The PDK used here is ASAP7 with modified .lib files: the timing, capacitance and power values were changed, while the .lef, .gds and wire RC files are unchanged. All results below are for the modified .lib, and differ from what the original PDK gives.

===== src/rtl/vga_sync_timing.sv =====
// vga_sync_timing: VGA horizontal/vertical timing generator running on the
// fast system clock. A prescaler produces a one-clk pixel-rate enable
// (pix_tick) so everything stays in the clk domain. Horizontal and vertical
// counters advance on pix_tick; sync, blanking and coordinates are decoded
// combinationally from the registered counters.
//
// Optional build macro VGA_TEST_PATTERN_EN adds a 12-bit rgb output that
// draws eight vertical colour bars across the active area.

module vga_sync_timing #(
    parameter int CLK_DIV  = 2,
    parameter int H_ACTIVE = 640,
    parameter int H_FP     = 16,
    parameter int H_SYNC   = 96,
    parameter int H_BP     = 48,
    parameter int V_ACTIVE = 480,
    parameter int V_FP     = 10,
    parameter int V_SYNC   = 2,
    parameter int V_BP     = 33,
    parameter int SYNC_POL = 0
) (
    input  logic       clk,
    input  logic       rst_n,
    input  logic       enable,
    output logic       pix_tick,
    output logic       hsync,
    output logic       vsync,
    output logic       video_on,
    output logic [9:0] x,
    output logic [9:0] y,
    output logic       line_start,
    output logic       frame_start
`ifdef VGA_TEST_PATTERN_EN
    ,
    output logic [11:0] rgb
`endif
);

    localparam int H_TOTAL = H_ACTIVE + H_FP + H_SYNC + H_BP;
    localparam int V_TOTAL = V_ACTIVE + V_FP + V_SYNC + V_BP;

    localparam logic [3:0] DIV_LAST   = 4'(CLK_DIV - 1);
    localparam logic [9:0] H_LAST     = 10'(H_TOTAL - 1);
    localparam logic [9:0] V_LAST     = 10'(V_TOTAL - 1);
    localparam logic [9:0] H_ACT_END  = 10'(H_ACTIVE);
    localparam logic [9:0] V_ACT_END  = 10'(V_ACTIVE);
    localparam logic [9:0] H_SYNC_BEG = 10'(H_ACTIVE + H_FP);
    localparam logic [9:0] H_SYNC_END = 10'(H_ACTIVE + H_FP + H_SYNC - 1);
    localparam logic [9:0] V_SYNC_BEG = 10'(V_ACTIVE + V_FP);
    localparam logic [9:0] V_SYNC_END = 10'(V_ACTIVE + V_FP + V_SYNC - 1);
    localparam logic       SYNC_ON    = (SYNC_POL != 0);

    // Counters are 10 bits wide and the prescaler 4 bits, so reject
    // configurations that would not fit.
    if ((H_TOTAL > 1024) || (V_TOTAL > 1024) || (CLK_DIV < 1) || (CLK_DIV > 16)) begin : g_param_check
        $error("vga_sync_timing: totals must be <= 1024 and CLK_DIV in 1..16");
    end

    logic [3:0] div_cnt;
    logic [9:0] h_cnt;
    logic [9:0] v_cnt;
    logic [9:0] h_next;
    logic [9:0] v_next;
    logic       h_wrap;
    logic       v_wrap;
    logic       hs_act;
    logic       vs_act;

    // Pixel-rate enable: last prescaler count while running.
    always_comb begin
        pix_tick = enable && (div_cnt == DIV_LAST);
    end

    // Prescaler counts 0..CLK_DIV-1 and holds while enable is low.
    always_ff @(posedge clk or negedge rst_n) begin
        if (!rst_n) begin
            div_cnt <= '0;
        end else if (enable) begin
            if (div_cnt == DIV_LAST) begin
                div_cnt <= '0;
            end else begin
                div_cnt <= div_cnt + 4'd1;
            end
        end
    end

    // Next raster position; h and v wrap together at the end of the frame.
    always_comb begin
        h_wrap = (h_cnt == H_LAST);
        v_wrap = (v_cnt == V_LAST);
        h_next = h_wrap ? 10'd0 : h_cnt + 10'd1;
        v_next = v_cnt;
        if (h_wrap) begin
            v_next = v_wrap ? 10'd0 : v_cnt + 10'd1;
        end
    end

    // Raster counters step only on pixel ticks.
    always_ff @(posedge clk or negedge rst_n) begin
        if (!rst_n) begin
            h_cnt <= '0;
            v_cnt <= '0;
        end else if (pix_tick) begin
            h_cnt <= h_next;
            v_cnt <= v_next;
        end
    end

    // Sync, blanking, coordinates and line/frame markers from the counters.
    always_comb begin
        hs_act      = (h_cnt >= H_SYNC_BEG) && (h_cnt <= H_SYNC_END);
        vs_act      = (v_cnt >= V_SYNC_BEG) && (v_cnt <= V_SYNC_END);
        hsync       = hs_act ? SYNC_ON : ~SYNC_ON;
        vsync       = vs_act ? SYNC_ON : ~SYNC_ON;
        video_on    = (h_cnt < H_ACT_END) && (v_cnt < V_ACT_END);
        x           = h_cnt;
        y           = v_cnt;
        line_start  = pix_tick && (h_cnt == 10'd0);
        frame_start = pix_tick && (h_cnt == 10'd0) && (v_cnt == 10'd0);
    end

`ifdef VGA_TEST_PATTERN_EN
    localparam int BAR_W = H_ACTIVE / 8;

    function automatic logic [11:0] bar_colour(input logic [9:0] hx, input logic [9:0] vy);
        logic [2:0]  idx;
        logic [11:0] c;
        idx = 3'd0;
        for (int i = 1; i < 8; i++) begin
            if (hx >= 10'(i * BAR_W)) begin
                idx = 3'(i);
            end
        end
        case (idx)
            3'd0:    c = 12'hFFF;
            3'd1:    c = 12'hFF0;
            3'd2:    c = 12'h0FF;
            3'd3:    c = 12'h0F0;
            3'd4:    c = 12'hF0F;
            3'd5:    c = 12'hF00;
            3'd6:    c = 12'h00F;
            default: c = 12'h000;
        endcase
        if ((hx >= H_ACT_END) || (vy >= V_ACT_END)) begin
            c = 12'h000;
        end
        return c;
    endfunction

    // Colour is registered from the next position so it lines up with x/y
    // after each tick and still comes out of reset as black.
    always_ff @(posedge clk or negedge rst_n) begin
        if (!rst_n) begin
            rgb <= '0;
        end else if (pix_tick) begin
            rgb <= bar_colour(h_next, v_next);
        end
    end
`endif

endmodule


===== config.mk =====
export PLATFORM = asap7
export DESIGN_NAME = vga_sync_timing
export DESIGN_NICKNAME = d
export VERILOG_FILES = /design/src/rtl/vga_sync_timing.sv
export SDC_FILE = /design/constraint.sdc
export NUM_CORES = 1
export LEC_CHECK = 0
export BUFFER_PORTS_ARGS = -buffer_cell BUFx2_ASAP7_75t_R
export CAP_MARGIN = 20
export CELL_PAD_IN_SITES_DETAIL_PLACEMENT = 0
export CELL_PAD_IN_SITES_GLOBAL_PLACEMENT = 2
export CORE_UTILIZATION = 40
export CORNER = WC
export DETAILED_ROUTE_END_ITERATION = 8
export GPL_TIMING_DRIVEN = 0
export HOLD_SLACK_MARGIN = 5.0
export PLACE_DENSITY = 0.86
export SLEW_MARGIN = 10
export SYNTH_ARGS = -nofsm -noshare
export SYNTH_HDL_FRONTEND = slang
export SYNTH_SLANG_ARGS = --single-unit
export WC_NLDM_LIB_FILES = /design/modified/asap7sc7p5t_AO_RVT_SS_nldm_211120.lib /design/modified/asap7sc7p5t_INVBUF_RVT_SS_nldm_220122.lib /design/modified/asap7sc7p5t_OA_RVT_SS_nldm_211120.lib /design/modified/asap7sc7p5t_SIMPLE_RVT_SS_nldm_211120.lib /design/modified/asap7sc7p5t_SEQ_RVT_SS_nldm_220123.lib

===== constraint.sdc =====
# times in ps, capacitances in fF
create_clock -name clk -period 835 [get_ports clk]
set_clock_uncertainty 15 [all_clocks]
set_input_delay 83.5 -clock clk [delete_from_list [all_inputs] [get_ports clk]]
set_output_delay 83.5 -clock clk [all_outputs]
set_load 3 [all_outputs]

===== asap7_excerpts/config.mk =====
# Excerpt of asap7/config.mk
# The design's config.mk overrides what is set with ?=.
export DONT_USE_CELLS          = *x1p*_ASAP7* *xp*_ASAP7*
export DONT_USE_CELLS          += SDF* ICG*
export IO_PLACER_H             ?= M4
export IO_PLACER_V             ?= M5
export MIN_ROUTING_LAYER       ?= M2
export MIN_CLK_ROUTING_LAYER   ?= M4
export MAX_ROUTING_LAYER       ?= M7

===== asap7_excerpts/tech.lef =====
# Excerpt of asap7/lef/asap7_tech_1x_201209.lef
LAYER M2
  TYPE ROUTING ;
  DIRECTION HORIZONTAL ;
  WIDTH 0.018 ;
  PITCH 0.045 0.036 ;
END M2
LAYER M3
  TYPE ROUTING ;
  DIRECTION VERTICAL ;
  PITCH 0.036 ;
  WIDTH 0.018 ;
END M3
LAYER M4
  TYPE ROUTING ;
  DIRECTION HORIZONTAL ;
  PITCH 0.048 ;
  WIDTH 0.024 ;
END M4
LAYER M5
  TYPE ROUTING ;
  DIRECTION VERTICAL ;
  PITCH 0.048 ;
  WIDTH 0.024 ;
END M5
LAYER M6
  TYPE ROUTING ;
  DIRECTION HORIZONTAL ;
  PITCH 0.064 ;
  WIDTH 0.032 ;
END M6
LAYER M7
  TYPE ROUTING ;
  DIRECTION VERTICAL ;
  PITCH 0.064 ;
  WIDTH 0.032 ;
  TYPE ROUTING ;
  DIRECTION VERTICAL ;
END M7
# Excerpt of asap7/lef/asap7sc7p5t_28_R_1x_220121a.lef
SITE asap7sc7p5t
  CLASS CORE ;
  SIZE 0.054 BY 0.270 ;
END asap7sc7p5t

===== asap7_excerpts/setRC.tcl =====
# Excerpt of asap7/setRC.tcl
# kohm/um and fF/um, for estimates until the routed wires are extracted.
set_layer_rc -layer M2 -resistance 4.62311E-02 -capacitance 1.84542E-01
set_layer_rc -layer M3 -resistance 3.63251E-02 -capacitance 1.53955E-01
set_layer_rc -layer M4 -resistance 2.03083E-02 -capacitance 1.89434E-01
set_layer_rc -layer M5 -resistance 1.93005E-02 -capacitance 1.71593E-01
set_layer_rc -layer M6 -resistance 1.18619E-02 -capacitance 1.76146E-01
set_layer_rc -layer M7 -resistance 1.25311E-02 -capacitance 1.47030E-01
set_wire_rc -signal -resistance 3.23151E-02 -capacitance 1.73323E-01
set_wire_rc -clock -resistance 5.13971E-02 -capacitance 1.44549E-01

===== asap7_excerpts/modified/cells.lib =====
/* modified .lib (not the original values) */
/* An excerpt, not the whole library; the values are the modified ones that the flow read. Cells:
   for some kinds of gate, the type with the most total area after synthesis (run 1). Some cells of
   the worst setup path after layout (run 1) are included. Some of that path's arcs have their delay
   table, with only the index points near the path's slews and loads. The other tables are samples,
   cut to their first index points. All files have the units and conditions of the first. Everything
   else is left out. */
/* /design/modified/asap7sc7p5t_AO_RVT_SS_nldm_211120.lib (modified) */
library (asap7sc7p5t_AO_RVT_SS_nldm_211120) {
  delay_model : table_lookup;
  capacitive_load_unit (1,ff);
  leakage_power_unit : "1pW";
  time_unit : "1ps";
  voltage_unit : "1V";
  nom_voltage : 0.63;
  lu_table_template (delay_template_7x7_x1) {
    variable_1 : input_net_transition;
    variable_2 : total_output_net_capacitance;
  }
  cell (AO31x2_ASAP7_75t_R) {
    area : 0.23328;
    leakage_power () {
      value : 2395.7;
    }
    pin (Y) {
      direction : output;
      function : "(A1 * A2 * A3) + (B)";
      timing () {
        related_pin : "A1";
        timing_sense : positive_unate;
        timing_type : combinational;
        cell_rise (delay_template_7x7_x1) {
          index_1 ("5, 10");
          index_2 ("1.44, 2.88");
          values ( \
            "28.3599, 33.8579", \
            "29.601, 35.0955" \
          );
        }
      }
    }
    pin (A1) {
      direction : input;
      capacitance : 1.16833;
      rise_capacitance : 1.1585;
      fall_capacitance : 1.16833;
    }
    pin (A2) {
      direction : input;
      capacitance : 1.08552;
      rise_capacitance : 1.08552;
      fall_capacitance : 1.08285;
    }
    pin (A3) {
      direction : input;
      capacitance : 1.07489;
      rise_capacitance : 1.07489;
      fall_capacitance : 1.06961;
    }
    pin (B) {
      direction : input;
      capacitance : 0.979511;
      rise_capacitance : 0.979511;
      fall_capacitance : 0.979032;
    }
  }
}
/* /design/modified/asap7sc7p5t_INVBUF_RVT_SS_nldm_220122.lib (modified) */
library (asap7sc7p5t_INVBUF_RVT_SS_nldm_211120) {
  lu_table_template (delay_template_7x7_x1) {
    variable_1 : input_net_transition;
    variable_2 : total_output_net_capacitance;
  }
  power_lut_template (power_template_7x7_x1) {
    variable_1 : input_transition_time;
    variable_2 : total_output_net_capacitance;
  }
  cell (BUFx12f_ASAP7_75t_R) {
    area : 0.26244;
    leakage_power () {
      value : 13578.5;
    }
    pin (Y) {
      direction : output;
      function : "A";
    }
    pin (A) {
      direction : input;
      capacitance : 2.71974;
      rise_capacitance : 2.71974;
      fall_capacitance : 2.71853;
    }
  }
  cell (BUFx2_ASAP7_75t_R) {
    area : 0.0729;
    pin (Y) {
      direction : output;
      function : "A";
      timing () {
        related_pin : "A";
        timing_sense : positive_unate;
        timing_type : combinational;
        cell_rise (delay_template_7x7_x1) {
          index_1 ("20, 40");
          index_2 ("1.44, 2.88, 5.76");
          values ( \
            "44.5465, 52.4039, 66.8115", \
            "54.686, 62.5739, 76.9949" \
          );
        }
      }
    }
    pin (A) {
      direction : input;
      capacitance : 0.633125;
      rise_capacitance : 0.633125;
      fall_capacitance : 0.632969;
    }
  }
  cell (INVx1_ASAP7_75t_R) {
    area : 0.04374;
    leakage_power () {
      value : 792.017;
    }
    pin (Y) {
      direction : output;
      function : "!A";
      internal_power () {
        related_pin : "A";
        rise_power (power_template_7x7_x1) {
          index_1 ("5, 10, 20");
          index_2 ("0.72, 1.44, 2.88");
          values ( \
            "0.17354, 0.176219, 0.178123", \
            "0.168579, 0.172398, 0.174643", \
            "0.162895, 0.165535, 0.168348" \
          );
        }
      }
    }
    pin (A) {
      direction : input;
      capacitance : 0.509314;
      rise_capacitance : 0.509314;
      fall_capacitance : 0.508739;
    }
  }
  cell (INVx4_ASAP7_75t_R) {
    area : 0.08748;
    pin (Y) {
      direction : output;
      function : "!A";
      timing () {
        related_pin : "A";
        timing_sense : negative_unate;
        timing_type : combinational;
        cell_rise (delay_template_7x7_x1) {
          index_1 ("20, 40, 80");
          index_2 ("2.88, 5.76");
          values ( \
            "23.657, 31.757", \
            "31.3195, 42.4754", \
            "41.321, 56.9775" \
          );
        }
      }
    }
    pin (A) {
      direction : input;
      capacitance : 1.91043;
      rise_capacitance : 1.91043;
      fall_capacitance : 1.90875;
    }
  }
}
/* /design/modified/asap7sc7p5t_OA_RVT_SS_nldm_211120.lib (modified) */
library (asap7sc7p5t_OA_RVT_SS_nldm_211120) {
  lu_table_template (delay_template_7x7_x1) {
    variable_1 : input_net_transition;
    variable_2 : total_output_net_capacitance;
  }
  cell (OAI21x1_ASAP7_75t_R) {
    area : 0.11664;
    leakage_power () {
      value : 1183.71;
    }
    pin (Y) {
      direction : output;
      function : "(!A1 * !A2) + (!B)";
      timing () {
        related_pin : "A1";
        timing_sense : negative_unate;
        timing_type : combinational;
        cell_rise (delay_template_7x7_x1) {
          index_1 ("5, 10");
          index_2 ("0.72, 1.44");
          values ( \
            "20.7036, 27.11", \
            "22.6364, 29.0124" \
          );
        }
      }
    }
    pin (A1) {
      direction : input;
      capacitance : 1.13106;
      rise_capacitance : 1.13106;
      fall_capacitance : 1.12033;
    }
    pin (A2) {
      direction : input;
      capacitance : 0.961804;
      rise_capacitance : 0.961804;
      fall_capacitance : 0.959749;
    }
    pin (B) {
      direction : input;
      capacitance : 1.28432;
      rise_capacitance : 1.2833;
      fall_capacitance : 1.28432;
    }
  }
}
/* /design/modified/asap7sc7p5t_SIMPLE_RVT_SS_nldm_211120.lib (modified) */
library (asap7sc7p5t_SIMPLE_RVT_SS_nldm_211120) {
  lu_table_template (delay_template_7x7_x1) {
    variable_1 : input_net_transition;
    variable_2 : total_output_net_capacitance;
  }
  power_lut_template (power_template_7x7_x1) {
    variable_1 : input_transition_time;
    variable_2 : total_output_net_capacitance;
  }
  cell (AND3x1_ASAP7_75t_R) {
    area : 0.08748;
    leakage_power () {
      value : 1236.4;
    }
    pin (Y) {
      direction : output;
      function : "(A * B * C)";
    }
    pin (A) {
      direction : input;
      capacitance : 0.532208;
      rise_capacitance : 0.530635;
      fall_capacitance : 0.532208;
    }
    pin (B) {
      direction : input;
      capacitance : 0.495799;
      rise_capacitance : 0.495799;
      fall_capacitance : 0.486924;
    }
    pin (C) {
      direction : input;
      capacitance : 0.495033;
      rise_capacitance : 0.495033;
      fall_capacitance : 0.484443;
    }
  }
  cell (AND5x2_ASAP7_75t_R) {
    area : 0.2916;
    pin (Y) {
      direction : output;
      function : "(A * B * C * D * E)";
      timing () {
        related_pin : "D";
        timing_sense : positive_unate;
        timing_type : combinational;
        cell_rise (delay_template_7x7_x1) {
          index_1 ("20, 40");
          index_2 ("5.76, 11.52, 23.04");
          values ( \
            "87.0915, 110.425, 153.377", \
            "91.9528, 115.339, 158.268" \
          );
        }
      }
    }
    pin (A) {
      direction : input;
      capacitance : 0.90289;
      rise_capacitance : 0.900383;
      fall_capacitance : 0.90289;
    }
    pin (B) {
      direction : input;
      capacitance : 0.85855;
      rise_capacitance : 0.85855;
      fall_capacitance : 0.8286;
    }
    pin (C) {
      direction : input;
      capacitance : 0.884946;
      rise_capacitance : 0.884946;
      fall_capacitance : 0.854379;
    }
    pin (D) {
      direction : input;
      capacitance : 0.855525;
      rise_capacitance : 0.855525;
      fall_capacitance : 0.817865;
    }
    pin (E) {
      direction : input;
      capacitance : 0.842028;
      rise_capacitance : 0.842028;
      fall_capacitance : 0.805289;
    }
  }
  cell (NAND3x1_ASAP7_75t_R) {
    area : 0.16038;
    leakage_power () {
      value : 1363.97;
    }
    pin (Y) {
      direction : output;
      function : "(!A) + (!B) + (!C)";
      timing () {
        related_pin : "B";
        timing_sense : negative_unate;
        timing_type : combinational;
        cell_fall (delay_template_7x7_x1) {
          index_1 ("40, 80");
          index_2 ("0.72, 1.44");
          values ( \
            "32.9006, 39.6105", \
            "40.7227, 49.5768" \
          );
        }
      }
    }
    pin (A) {
      direction : input;
      capacitance : 1.04861;
      rise_capacitance : 1.04765;
      fall_capacitance : 1.04861;
    }
    pin (B) {
      direction : input;
      capacitance : 1.01887;
      rise_capacitance : 1.01887;
      fall_capacitance : 0.980716;
    }
    pin (C) {
      direction : input;
      capacitance : 0.973774;
      rise_capacitance : 0.973774;
      fall_capacitance : 0.928151;
    }
  }
  cell (NOR2x1_ASAP7_75t_R) {
    area : 0.08748;
    leakage_power () {
      value : 1176.7;
    }
    pin (Y) {
      direction : output;
      function : "(!A * !B)";
      timing () {
        related_pin : "A";
        timing_sense : negative_unate;
        timing_type : combinational;
        cell_rise (delay_template_7x7_x1) {
          index_1 ("5, 10");
          index_2 ("0.72, 1.44");
          values ( \
            "16.7336, 22.3138", \
            "18.6922, 24.3137" \
          );
        }
      }
    }
    pin (A) {
      direction : input;
      capacitance : 0.836782;
      rise_capacitance : 0.812652;
      fall_capacitance : 0.836782;
    }
    pin (B) {
      direction : input;
      capacitance : 0.850532;
      rise_capacitance : 0.850532;
      fall_capacitance : 0.848999;
    }
  }
  cell (OR3x2_ASAP7_75t_R) {
    area : 0.10206;
    pin (Y) {
      direction : output;
      function : "(A) + (B) + (C)";
      timing () {
        related_pin : "C";
        timing_sense : positive_unate;
        timing_type : combinational;
        cell_fall (delay_template_7x7_x1) {
          index_1 ("40, 80, 160");
          index_2 ("5.76, 11.52");
          values ( \
            "76.8363, 93.4072", \
            "83.5417, 100.148", \
            "93.8451, 110.905" \
          );
        }
      }
    }
    pin (A) {
      direction : input;
      capacitance : 0.604714;
      rise_capacitance : 0.604714;
      fall_capacitance : 0.603656;
    }
    pin (B) {
      direction : input;
      capacitance : 0.559636;
      rise_capacitance : 0.551784;
      fall_capacitance : 0.559636;
    }
    pin (C) {
      direction : input;
      capacitance : 0.592126;
      rise_capacitance : 0.582804;
      fall_capacitance : 0.592126;
    }
  }
  cell (OR4x1_ASAP7_75t_R) {
    area : 0.10206;
    leakage_power () {
      value : 692.077;
    }
    pin (Y) {
      direction : output;
      function : "(A) + (B) + (C) + (D)";
      internal_power () {
        related_pin : "D";
        rise_power (power_template_7x7_x1) {
          index_1 ("5, 10, 20");
          index_2 ("0.72, 1.44, 2.88");
          values ( \
            "0.116011, 0.12004, 0.123339", \
            "0.113407, 0.117344, 0.120853", \
            "0.108447, 0.111169, 0.11517" \
          );
        }
      }
    }
    pin (A) {
      direction : input;
      capacitance : 0.609387;
      rise_capacitance : 0.609387;
      fall_capacitance : 0.606287;
    }
    pin (B) {
      direction : input;
      capacitance : 0.560868;
      rise_capacitance : 0.553829;
      fall_capacitance : 0.560868;
    }
    pin (C) {
      direction : input;
      capacitance : 0.556438;
      rise_capacitance : 0.547742;
      fall_capacitance : 0.556438;
    }
    pin (D) {
      direction : input;
      capacitance : 0.577441;
      rise_capacitance : 0.56682;
      fall_capacitance : 0.577441;
    }
  }
  cell (TIEHIx1_ASAP7_75t_R) {
    area : 0.04374;
    leakage_power () {
      value : 0.835105;
    }
    pin (H) {
      direction : output;
      function : "1";
    }
  }
  cell (XNOR2x2_ASAP7_75t_R) {
    area : 0.16038;
    leakage_power () {
      value : 2623.97;
    }
    pin (Y) {
      direction : output;
      function : "(A * B) + (!A * !B)";
      timing () {
        related_pin : "A";
        timing_sense : positive_unate;
        timing_type : combinational;
        when : "B";
        cell_rise (delay_template_7x7_x1) {
          index_1 ("5, 10, 20");
          index_2 ("1.44, 2.88, 5.76");
          values ( \
            "55.7508, 66.0396, 83.8169", \
            "58.0645, 68.357, 86.136", \
            "62.6246, 72.8982, 90.6828" \
          );
        }
      }
    }
    pin (A) {
      direction : input;
      capacitance : 0.956322;
      rise_capacitance : 0.95546;
      fall_capacitance : 0.956322;
    }
    pin (B) {
      direction : input;
      capacitance : 0.910318;
      rise_capacitance : 0.910318;
      fall_capacitance : 0.820067;
    }
  }
}
/* /design/modified/asap7sc7p5t_SEQ_RVT_SS_nldm_220123.lib (modified) */
library (asap7sc7p5t_SEQ_RVT_SS_nldm_220123) {
  lu_table_template (delay_template_7x7) {
    variable_1 : input_net_transition;
    variable_2 : total_output_net_capacitance;
  }
  power_lut_template (passive_power_template_7x1) {
    variable_1 : input_transition_time;
  }
  cell (DFFASRHQNx1_ASAP7_75t_R) {
    area : 0.37908;
    leakage_power () {
      value : 2362.59;
    }
    pin (QN) {
      direction : output;
      function : "IQN";
      timing () {
        related_pin : "CLK";
        timing_sense : non_unate;
        timing_type : rising_edge;
        cell_rise (delay_template_7x7) {
          index_1 ("80, 160");
          index_2 ("2.88, 5.76");
          values ( \
            "140.898, 167.015", \
            "158.929, 185.028" \
          );
        }
      }
    }
    pin (CLK) {
      direction : input;
      capacitance : 0.48606;
      rise_capacitance : 0.48606;
      fall_capacitance : 0.485404;
      internal_power () {
        when : "(!D * !RESETN * !SETN * !QN)";
        rise_power (passive_power_template_7x1) {
          index_1 ("5, 10, 20");
          values ( \
            "0.352365, 0.349755, 0.345622" \
          );
        }
      }
    }
    pin (D) {
      direction : input;
      capacitance : 0.591148;
      rise_capacitance : 0.591148;
      fall_capacitance : 0.584296;
    }
    pin (RESETN) {
      direction : input;
      capacitance : 0.788508;
      rise_capacitance : 0.788508;
      fall_capacitance : 0.785194;
    }
    pin (SETN) {
      direction : input;
      capacitance : 1.14958;
      rise_capacitance : 1.14958;
      fall_capacitance : 1.14901;
    }
    ff (IQN,IQNN) {
      clear : "!SETN";
      clocked_on : "CLK";
      next_state : "!D";
      preset : "!RESETN";
    }
  }
}

(results with the modified .lib)
-- Cells and area after synthesis (run 1), for the excerpt's cell types
- cells by type (cell type ; count ; area (µm²)):
    DFFASRHQNx1 ; 24 ; 9.098
    OR4x1 ; 10 ; 1.021
    INVx1 ; 23 ; 1.006
    XNOR2x2 ; 6 ; 0.962
    AND3x1 ; 7 ; 0.612
    AO31x2 ; 2 ; 0.467
    NOR2x1 ; 5 ; 0.437
    OAI21x1 ; 3 ; 0.350
    NAND3x1 ; 2 ; 0.321
    AND5x2 ; 1 ; 0.292
    BUFx12f ; 1 ; 0.262
    OR3x2 ; 1 ; 0.102
    INVx4 ; 1 ; 0.087
    BUFx2 ; 1 ; 0.073
    TIEHIx1 ; 1 ; 0.044
    other types (20) ; 56 ; 6.240
    total ; 144 ; 21.374

-- Cell delays on the worst setup path of the routed design (run 1)
Extracted parasitics: loads include the wires, and delays are computed at the effective capacitance, not at the whole load.
- path kind: register to output
- clock arrival at the launching flip-flop: 115.3 ps
- arc by arc (cell type ; pins ; edges ; wire delay to the input (ps) ; slew at the input (ps) ; load (fF) ; cell delay (ps)):
    DFFASRHQNx1 ; CLK to QN ; rise to rise ; 0.0 ; 95.1 ; 3.10 ; 146.2
    NAND3x1 ; B to Y ; rise to fall ; 0.2 ; 77.1 ; 1.29 ; 47.1
    OR3x2 ; C to Y ; fall to fall ; 0.1 ; 50.4 ; 7.14 ; 82.3
    INVx4 ; A to Y ; fall to rise ; 0.5 ; 53.9 ; 4.33 ; 41.1
    BUFx12f ; A to Y ; rise to rise ; 0.4 ; 50.3 ; 9.11 ; 55.7
    AND5x2 ; D to Y ; rise to rise ; 1.0 ; 29.4 ; 1.76 ; 73.1
    AND4x2 ; A to Y ; rise to rise ; 0.1 ; 33.2 ; 0.87 ; 59.1
    BUFx2 ; A to Y ; rise to rise ; 0.1 ; 24.7 ; 3.24 ; 56.4
- data arrival time: 679.1 ps
- required time: 736.5 ps
- path slack: 57.4 ps

(results with the modified .lib)
==> results.md, run 1 <==
- The flow ran to the end, and the final reports show no timing, DRC or antenna violations.
- Counting cells, the worst reg-to-reg path comes to 5.
- The M2 track utilization from global routing is 0.146.
- In the routed design, unresolved DRC markers number 0.
- The path class of the tightest hold or removal check is in2reg.
- The total global routing track utilization is 0.0652.
- The share of total power dissipated in combinational logic is 0.341.
- The predominant post-synthesis flop cell is DFFASRHQNx1.
- The max capacitance violation total is 0.
- The tree is rooted in a BUFx2.
- The timing-limited maximum frequency is 1.29 GHz.
- The endpoint of the worst register-to-register path is y[1]$_DFFE_PN0P_.
- After synthesis, the cell types taking the most area are DFFASRHQNx1 (43%), OR4x1 (4.8%), INVx1 (4.7%), OR3x1 (4.5%), XNOR2x2 (4.5%).
- The depth of the worst hold-timing path is 2.
- The count of antenna-violating nets left after detailed routing is 0.
- TritonCTS built the clock tree.
- The first-pass GRT wire length is 738 µm.
- VDD sags by at most 994 µV.
- The area growth from synthesis to final layout is 24.8%.
- The startpoint-to-endpoint class of the critical path is reg2out.
- The arrival time reported for the critical path endpoint is 679 ps.
- The number of pins exceeding their max-slew limit in the final report is 0.
- Once layout is done, the placed cells without fillers occupy 26.7 µm².
- The tree built by TritonCTS fans out to 24 sinks.
- The synthesized instance count is 144.
- The number of nets in the final layout is 208.
- Dividing the synthesized area by the synthesized cell count gives 0.148 µm².
- The clock latency on the worst-skew pair is 118 ps.
- The top-level I/O count is 29.
- The static leakage is 231 nW.
- After clock tree synthesis, the clock-pin slew on the worst setup and hold paths is 95 ps.
- The category of the worst setup path launch point is a flip-flop.
- For this run, the number of Yosys warnings is 1.
- The minimum setup slack among reg-to-reg paths is 264 ps.
- The critical register-to-register path startpoint is x[0]$_DFFE_PN0P_.
- The layer flagged by global routing as most heavily used is M2.
- The synthesized flop and latch total is 24.
- In this run the number of H-tree levels came out at 1.
- The worst hold endpoint is div_cnt[0]$_DFFE_PN0P_.
- The standard cell area after detailed placement is 25.9 µm².
- The die is 9.31 µm tall.
- The length of the first detailed-routing pass in iterations is 3.
- The chip width is 9.31 µm.
- The pin count of the biggest net entering global routing is 25.
- The relative contribution of sequential cells to total power is 0.535.
- Summed over all instances, the cell type with the most area after synthesis is DFFASRHQNx1.
- The summed negative setup slack over all endpoints is 0 ps.
- The hold violation count in the final report is 0.
- TritonCTS created 3 clock buffers.
- The post-synthesis instance area is 21.4 µm².
- The number of diodes is 0.
- Counting flops with an async set or reset pin after synthesis yields a share of 1.00.
- The die covers 86.7 µm².
- The first-iteration detailed-routing DRC count is 18.
- Tracing the worst setup path back leads to its startpoint at div_cnt[1]$_DFFE_PN0P_.
- The internal power of the cells totals 0.0796 mW.
- The number of distinct library cell variants in the gate-level netlist after synthesis is 35.
- The worst slew slack as a fraction of its limit is 0.590.
- Setup violations remaining at the end of the flow were counted as 0.
- The via count of the first global-routing pass was 1532.
- The hold path startpoint is enable.
- In the finished design, the share of the clock period the worst path needs comes to 0.931.
- The net switching fraction of the power is 0.288.
- The half-perimeter wire length of the detailed placement result is 325 µm.
- The sequential cell area fraction in the yosys report is 0.426.
- For the pin with the worst max-slew slack, the measured transition is 131 ps.
- Sorting the synthesized cells by how often they occur yields DFFASRHQNx1 (24), INVx1 (23), OR3x1 (11).
- Total power for the finished layout comes to 0.112 mW.
- The share of synthesized area in the top cell type comes to 0.426.
- The multi-input combinational cells in the finished layout cover a total of 10.6 µm².
- For this design the total switching power over the nets is 0.0323 mW.
- The longest clock path from root to sink contains 2 buffers.
- The starting utilization of the core area is 0.421.
- Setup slack on the critical path of the routed design comes to 57.4 ps.
- The final RePlAce weighted congestion is 0.510.
- The share of power burned in the clock network is 0.124.
- Setup repair after global routing left no endpoint under its margin.
- Registers take 9.10 µm².
- The area of the core is 50.8 µm².
- The M3 track demand over resource in global routing is 0.132.
- The share of layout cells above drive strength 1 is 0.315.
- Across all layers, the routed design uses 1585 vias.
- Input and output buffers added on the ports amount to 28.
- The kind of end point of the critical path is a primary output.
- The power per cell area is 4210 nW/µm².
- The clock period could shrink to 778 ps.
- The most common cell in the netlist is DFFASRHQNx1.
- The average vias per placed instance is 6.22.
- Hold is met by 13.7 ps.
- In this run the post-CTS setup repair buffer count came out at 0.
- The global routing usage on M4 is 0.0178.
- Summed over all layers, the global routing overflow is 0.
- The count of filler cells inserted in the layout is 293.
- Wires add up to 445 µm.
- The number of core rows is 26.
- STA puts the critical path data required time at 737 ps.
- Before CTS, the worst setup slack after placement is 201 ps.
- Along the worst path, the maximum fanout reaches 10.
- The detail-routed net length per standard cell is 1.75 µm.
-- kinds of logic after synthesis --
logic type,count (synthesis),synth area share
buffers and inverters,28,0.0778
XOR/XNOR,13,0.101
other,1,0.00205
AND/OR/NAND/NOR,60,0.289
AO/OA/AOI/OAI,18,0.105
flip-flops,24,0.426
-- power by group through the flow --
| stage | Sequential (mW) | Combinational (mW) | Clock [mW] |
|---|---|---|---|
| 2_1_floorplan | 0.0598 | 0.0284 | 0 |
| 3_3_place_gp | 0.0610 | 0.0372 | 0 |
| 3_5_place_dp | 0.0611 | 0.0376 | 0 |
| 4_1_cts | 0.0601 | 0.0378 | 0.0143 |
| 5_1_grt | 0.0607 | 0.0399 | 0.0149 |
| 6_report | 0.0600 | 0.0383 | 0.0139 |
-- registers in the layout, indices dropped and copies added (netlist names) --
register and cells:
div_cnt 4, x 10, y 10
-- worst max path at each step --
| stage | endpoint |
|---|---|
| after detailed placement | frame_start |
| final | frame_start |
| after global routing | frame_start |
| after CTS | frame_start |
| after global placement | frame_start |
| after floorplan | frame_start |
-- layer usage --
layer / vias to the layer above / routed length (µm)
M1: 596 / -
M2: 892 / 174
M3: 78 / 225
M4: 19 / 31
M5: 0 / 13
M6: 0 / 0
M7: - / 0
-- cell usage in the layout, fill, tap and decap left out, types with 2 or more instances in the layout --
cell	n
BUFx6f	3
AO21x1	5
NOR2x1	5
AO22x1	2
OR2x2	3
TIEHIx1	24
OR5x1	4
XNOR2x2	6
BUFx2	35
INVx1	23
NAND3x1	2
NAND2x1	2
OA21x2	2
DFFASRHQNx1	24
OR3x1	11
AND4x1	3
XNOR2x1	5
OAI21x1	3
XOR2x2	2
AND2x2	4
AND3x1	7
OR4x1	10
AND5x1	5
AO31x2	2
-- critical path, cell delays in order, from the launching register on --
cell	delay (ps)
DFFASRHQNx1	146
NAND3x1	47
OR3x2	82
INVx4	41
BUFx12f	56
AND5x2	73
AND4x2	59
BUFx2	56
-- metrics by stage --
step	cells	utilization
after floorplan	167	-
after global placement	247	0.511
after detailed placement	247	0.511
after CTS	251	0.516
after global routing	255	0.525
final	255	0.525
-- cell type report --
class	instances	share of cell area
plain buffers	4	0.0213
clock buffers	3	0.00820
inverters	24	0.0410
multi-input cells	91	0.396
flip-flops and latches	24	0.341
well taps	52	0.0569
tie cells	24	0.0394
repair buffers	33	0.0957
-- repair_timing --
action | CTS | global route
resized for setup | 0 | 0
hold buffers | 1 | 2
endpoints found under the hold margin | 24 | 2
Power figures use the tool's default switching activity.
==> run 2: changes to the inputs <==
- ABC_AREA: not set -> 1
- HOLD_SLACK_MARGIN: 5.0 -> not set
- PLACE_DENSITY: 0.86 -> 0.88
(results with the modified .lib)
==> run 2 against run 1 <==
  * Highest routed layer unchanged
  * Non-clock buffer count shrank 1
  * Critical endpoint unchanged
  * Clock-buffer cell count is the same
  * Clock power grew 9%
  * Critical path depth shrank 1
  * Power shrank 23%
  * Combinational power shrank 38%
  * Via count grew 7.1%
  * Sequential cell count is the same
==> results.md, run 2 <==
- For this design the ratio of total power to cell area is 3010 nW/µm².
- Clock tree synthesis inserted a total of 3 buffers.
- The number of core rows is 27.
- The number of pins exceeding their max-slew limit in the final report is 0.
- The post-route DRC violation count is 0.
- The completed layout was analyzed and its total power is 0.0865 mW.
- The floorplan step defined a die boundary enclosing 92.7 µm².
- For this run, the top clock speed supported by timing is 1.51 GHz.
- The total wire length after detailed routing is 429 µm.
- TritonCTS built the clock tree.
- In this run the post-CTS setup repair buffer count came out at 0.
- In the global route stage, overall resource usage came out at 0.0610.
- The pre-CTS setup slack is 310 ps.
- The hold violation count in the final report is 0.
- In the layout the commonest cells are BUFx2 (34), INVx1 (29), DFFASRHQNx1 (24), TIEHIx1 (24), NOR2x1 (23).
- The synthesized flop and latch total is 24.
- The worst-case clock buffer depth is 2.
- The number of diodes is 0.
- The chip width is 9.63 µm.
- The initial utilization of the core area, before any placement, comes to 0.422.
- The startpoint-to-endpoint class of the critical path is reg2out.
- The congestion estimate from routability-driven global placement came to 0.529.
- After detailed routing, the wire length on M2 is 179 µm.
- The share of the Yosys chip area taken by registers is 0.391.
- The top cell type's share of synthesized area is 0.391.
- The sum of M3 wire segment lengths after detailed routing is 196 µm.
- The synthesized area per cell is 0.131 µm².
- The shortest period the worst path allows is 661 ps.
- The max capacitance violation total is 0.
- The biggest area consumer among synthesized cells is DFFASRHQNx1.
- For this run, global-route usage on M4 was measured as 0.0168.
- In the final layout, the share of cells above drive strength 1 is 0.298.
- For this run, the number of Yosys warnings is 1.
- The total M4 wirelength after detailed routing is 34 µm.
- The global routing stage identified its most utilized layer as M2.
- Clock-pin slew was measured on the worst setup and hold paths at 107 ps.
- Across all setup checks in the final design, the least slack found is 174 ps.
- The share of the clock period used by the worst path after layout is 0.792.
- The detail-routed net length per standard cell is 1.47 µm.
- The largest vdd supply drop is 693 µV.
- Using the TritonRoute via totals, the vias-per-cell ratio works out to 5.82.
- The filler cells instantiated in the layout total 336.
- The HPWL after detailed placement is 334 µm.
- The transition time at the pin with the least slew margin is 134 ps.
- Ranked by total cell area, the synthesized netlist is headed by DFFASRHQNx1 (39%), NOR2x1 (8.6%), AND3x1 (7.5%), XOR2x2 (6.2%), AO21x1 (5.6%).
- The synthesized instance count is 178.
- The total overflow left after global routing is 0.
- The summed negative setup slack over all endpoints is 0 ps.
- The first routing iteration left 23 violations.
- Entering global routing, the biggest net connects 25 pins.
- The arrival time reported for the critical path endpoint is 563 ps.
- The first-pass GRT wire length is 711 µm.
- The category of the worst setup path launch point is a flip-flop.
- Setup repair after global routing left no endpoint under its margin.
- Pin placement for this block handled 29 I/O pins.
- The number of distinct library cell variants in the gate-level netlist after synthesis is 28.
- The area growth from synthesis to final layout is 23.2%.
- The share of synthesized flip-flops with an asynchronous set or reset is 1.00.
- The M3 track demand over resource in global routing is 0.115.
- The path category of the worst min-delay check is in2async.
- Summing over every cut layer, the via total after detailed routing is 1698.
- Leaving out fill and tap cells, the most frequent cell in the layout is BUFx2.
- The via count of the first global-routing pass is 1601.
- The most common cell in the netlist is INVx1.
- Sorting the synthesized cells by how often they occur yields INVx1 (29), DFFASRHQNx1 (24), NOR2x1 (23).
- The overall die height is 9.63 µm.
- In the synthesized netlist the dominant register cell turns out to be DFFASRHQNx1.
- The M2 track utilization from global routing is 0.144.
- The area of the core is 55.1 µm².
- The number of port buffers is 28.
- The count of antenna-violating nets left after detailed routing is 0.
- The later pin in the worst-skew pair is clocked with a latency of 122 ps.
- The worst endpoint required time is 737 ps.
- The depth of the CTS H-tree is 1.
- The worst slew slack as a fraction of its limit is 0.581.
- CTS placed an instance of BUFx2 at the clock tree root.
- The run finished with clean final reports.
- The count of instances resized after the clock tree is built is 0.
- The kind of end point of the critical path is a primary output.
- Summing every instance area after synthesis gives 23.3 µm².
- The number of setup violations in the final report is 0.
- The tree built by TritonCTS fans out to 24 sinks.
- Of all nets on the critical path, the largest fanout is 5.
- For this run, the detailed router's first-pass iteration total came to 2.
- The static leakage is 324 nW.
- At the end of the flow, the number of nets in the layout was 242.
-- run 2: changes by cell type in the layout (fill, tap and decap cells not counted), moves of 4 or more --
cell     previous run  this run
AOI21x1             1         8
INVx1              23        29
OR3x1              11         5
AO21x1              5        15
AND3x1              7        20
OR4x1              10         4
XNOR2x1             5         0
AND5x1              5         0
OR5x1               4         0
XNOR2x2             6         2
AND2x2              4         8
NOR2x1              5        23
XOR2x2              2         9
-- run 2: timing repair --
action | CTS | global route
setup endpoints to repair | 0 | 0
hold buffers | 2 | 1
hold endpoints to repair | 25 | 6
-- run 2: worst paths after layout --
kind | startpoint | to | slack, ps | cells past startpoint
max in group asynchronous | rst_n | x[7]$_DFFE_PN0P_ | 618 | 5
max reg2reg | x[0]$_DFFE_PN0P_ | y[4]$_DFFE_PN0P_ | 293 | 8
min reg2reg | y[6]$_DFFE_PN0P_ | y[6]$_DFFE_PN0P_ | 127 | 2
max | div_cnt[0]$_DFFE_PN0P_ | frame_start | 174 | 6
min in group clk | enable | div_cnt[1]$_DFFE_PN0P_ | 39 | 4
min | rst_n | x[6]$_DFFE_PN0P_ | 5 | 3
-- run 2: worst max-delay path, stage by stage, from the launching register on --
cell and delay (ps):
DFFASRHQNx1 148, INVx2 40, AND2x2 48, AND2x2 48
AND4x1 63, AND2x2 41, BUFx2 52
-- run 2: per-layer routing --
layer  part of all wire  vias to the layer above
M1                    -                      671
M2                 0.42                      927
M3                 0.46                       80
M4                0.079                       20
M5                0.042                        0
M6                    0                        0
M7                    0                        -
-- run 2: power by group --
group | total, mW | leakage, nW | switching, mW | internal (mW)
clock | 0.0151 | 4.19 | 0.00916 | 0.00596
combinational | 0.0237 | 284 | 0.00962 | 0.0138
sequential | 0.0476 | 36.1 | 0.00290 | 0.0447
total | 0.0865 | 324 | 0.0217 | 0.0645
-- run 2: area by class of cell --
type | count | area [µm²] | share of cell area
Multi-Input combinational cell | 118 | 12.1 | 0.423
Sequential cell | 24 | 9.10 | 0.317
Timing Repair Buffer | 33 | 2.55 | 0.0889
Tap cell | 54 | 1.57 | 0.0549
Inverter | 32 | 1.50 | 0.0523
Tie cell | 24 | 1.05 | 0.0366
Buffer | 3 | 0.496 | 0.0173
Clock buffer | 3 | 0.219 | 0.00762
Clock inverter | 1 | 0.0583 | 0.00203
-- run 2: per-stage QoR --
stage               area, µm²  instances   util  hold WS [ps]
floorplan                24.3        201      -          35.5
global placement         27.9        283  0.506           131
detailed placement       27.9        283  0.506           131
CTS                      28.3        289  0.514          22.4
global route             28.7        292  0.521          4.64
finish                   28.7        292  0.521          5.32
-- run 2: logic make-up (layout without fill, tap and decap cells) --
kind of cell / Yosys count / after routing / share of synthesized area
buffers and inverters: 35 / 72 / 0.0858
and+or+nand+nor: 77 / 77 / 0.314
other: 1 / 24 / 0.00188
AOI/OAI and AO/OA: 30 / 30 / 0.131
xor gates and xnor gates: 11 / 11 / 0.0758
DFF: 24 / 24 / 0.391
==> run 3: changes to the inputs <==
- ABC_AREA: 1 -> 0
- CORE_UTILIZATION: 40 -> 38
- PLACE_DENSITY: 0.88 -> 0.82
- clock period: 835 -> 692 ps (I/O delays scaled with it)
(results with the modified .lib)
==> run 3 against run 2 <==
  * Final cell count decreased by 7.5%
  * Non-clock buffer count increased by 14
  * Largest cell class unchanged
  * Hold slack improved by 23 ps
  * Final area decreased by 4.0%
  * First-iteration DRC count decreased by 26%
  * Combinational power increased by 120%
  * Die area decreased by 2.7%
==> results.md, run 3 (same netlist as run 1, synthesis figures left out) <==
- The summed negative setup slack over all endpoints is 0 ps.
- Across all layers, the routed design uses 1672 vias.
- During placement, the flow inserted port buffers numbering 28.
- The post-route DRC violation count is 0.
- Counting cells, the worst reg-to-reg path comes to 5.
- In the layout the commonest cells are BUFx2 (48), DFFASRHQNx1 (24), TIEHIx1 (24).
- The cell count along the critical path is 5.
- The length of the first detailed-routing pass in iterations is 2.
- Entering global routing, the biggest net connects 25 pins.
- The path category of the worst min-delay check is in2async.
- The critical path goes through AND3x2, AND5x1, AND5x2, AND4x2, BUFx3.
- After detailed routing, the number of vias per cell comes to 6.19.
- The via count of the first global-routing pass is 1569.
- Measured against its own limit, the worst slew margin works out to 0.571.
- Setup violations remaining at the end of the flow were counted as 0.
- The library cell used most frequently in the layout, excluding fill and tap cells, is BUFx2.
- The share of layout cells above drive strength 1 is 0.361.
- The half-perimeter wire length of the detailed placement result is 317 µm.
- For this block, the initial DRC count from the detailed router was 17.
- The final RePlAce weighted congestion is 0.514.
- The core region is 54.3 µm².
- In the final layout, the multi-input gates occupy 10.6 µm².
- The hold violation count in the final report came to 0.
- CTS built an H-tree with a depth of 1.
- In this run the remaining antenna-violating nets after routing total 0.
- Together, buffers and inverters on the worst path number 1.
- Counting the buffers created by CTS gives 3.
- For the pin with the worst max-slew slack, the measured transition is 137 ps.
- The cell at the root of the clock tree is BUFx2.
- The total wire length after detailed routing is 448 µm.
- The number of pins exceeding their max-slew limit in the final report is 0.
- The max capacitance violation total is 0.
- After floorplanning, the core was divided into 27 placement rows.
- Clock-pin slew was measured on the worst setup and hold paths at 98 ps.
- Setup repair after global routing left no endpoint under its margin.
- The clock drives 24 sinks.
- Based on the critical path, the design can be clocked at up to 1.49 GHz.
- For the finished layout, the period the worst path requires is 669 ps.
- STA classifies the critical path endpoint as a primary output.
- The maximum single-stage delay on the critical path is 136 ps.
- After global routing the overflow that remains totals 0.
- The worst-case clock buffer depth is 2.
- Summing all flip-flop and latch instances after layout gives 9.10 µm².
- OpenSTA, run right after detailed placement, puts the worst setup slack at 73.5 ps.
- Along the worst path, the maximum fanout reaches 5.
- At the end of the flow, the number of nets in the layout was 221.
- The clock tree from TritonCTS is built.
- The flow ran to the end, and the final reports show no timing, DRC or antenna violations.
- The detail-routed net length per standard cell is 1.66 µm.
- The slowest stage of the critical path is the DFFASRHQNx1 cell.
- The worst endpoint required time is 608 ps.
- The area growth from synthesis to layout is 28.9%.
- From bottom edge to top edge, the die measures 9.50 µm.
- Fill cells in the final layout number 327.
- In the global route stage, overall resource usage came out at 0.0626.
- The first-pass GRT wire length is 716 µm.
- Across all setup checks in the final design, the least slack found is 23.0 ps.
- The critical path is of the reg2out type.
- The clock latency on the worst-skew pair is 117 ps.
- The largest vdd supply drop is 1130 µV.
- The category of the worst setup path launch point is a flip-flop.
- The number of diodes is 0.
- Dividing the final minimum period by the clock period gives 0.967.
- The chip width is 9.50 µm.
- The cell family contributing the most delay on the critical path is simple AND/OR/NAND/NOR gates.
- For this configuration, the core starts out at a cell density of 0.393.
- The arrival time reported for the critical path endpoint is 585 ps.
- The floorplan step defined a die boundary enclosing 90.2 µm².
- The static leakage is 249 nW.
- The power per cell area is 5100 nW/µm².
- 29 I/O pins were placed.
- Across all hold checks on the routed design, the worst slack comes to 28.6 ps.
-- run 3: worst reg2reg max path, delay by kind of cell (launching register included) --
family	cells	stage delay, ps
simple gates	3	187
xor+xnor	1	61
buf+inv	1	103
flops	1	175
-- run 3: final timing paths --
check,from,endpoint,slack [ps]
min reg2reg,y[9]$_DFFE_PN0P_,y[9]$_DFFE_PN0P_,110
max,x[5]$_DFFE_PN0P_,frame_start,23
min,rst_n,y[7]$_DFFE_PN0P_,29
max in group asynchronous,rst_n,x[2]$_DFFE_PN0P_,514
max reg2reg,x[9]$_DFFE_PN0P_,y[8]$_DFFE_PN0P_,113
min in group clk,enable,div_cnt[0]$_DFFE_PN0P_,42
-- run 3: metrics by stage --
stage,utilization,std cells,total power [mW],cell area (µm²)
6_report,0.507,270,0.140,27.5
5_1_grt,0.507,270,0.145,27.5
4_1_cts,0.492,261,0.139,26.7
3_5_place_dp,0.479,249,0.119,26.0
3_3_place_gp,0.479,249,0.118,26.0
2_1_floorplan,-,167,0.106,22.4
-- run 3: timing repair --
item / in CTS / in global routing
hold buffers: 2 / 2
setup endpoints to repair: 2 / 1
setup buffers: 8 / 5
endpoints found under the hold margin: 25 / 3
pin swaps: 2 / 0
gates resized for setup: 2 / 2
-- run 3: layer usage --
layer  wire length [µm]  vias to the layer above  GRT usage
M3                  229                      102      0.132
M4                   35                       20     0.0202
M2                  169                      926      0.133
M5                   13                        0     0.0182
M7                    0                        -          0
M6                    0                        0          0
M1                    -                      624          -
-- run 3: area by class of cell --
cell class / instances / area share
flip-flops and latches: 24 / 0.330
plain buffers: 3 / 0.0111
well taps: 54 / 0.0572
multi-input cells: 91 / 0.384
repair buffers: 47 / 0.130
clock buffers: 3 / 0.00794
inverters: 24 / 0.0408
tie cells: 24 / 0.0381
-- run 3: power by group --
group / total [mW] / switching [mW] / internal (mW)
sequential: 0.0708 / 0.00854 / 0.0622
clock: 0.0165 / 0.0100 / 0.00648
combinational: 0.0530 / 0.0213 / 0.0315
total: 0.140 / 0.0399 / 0.100
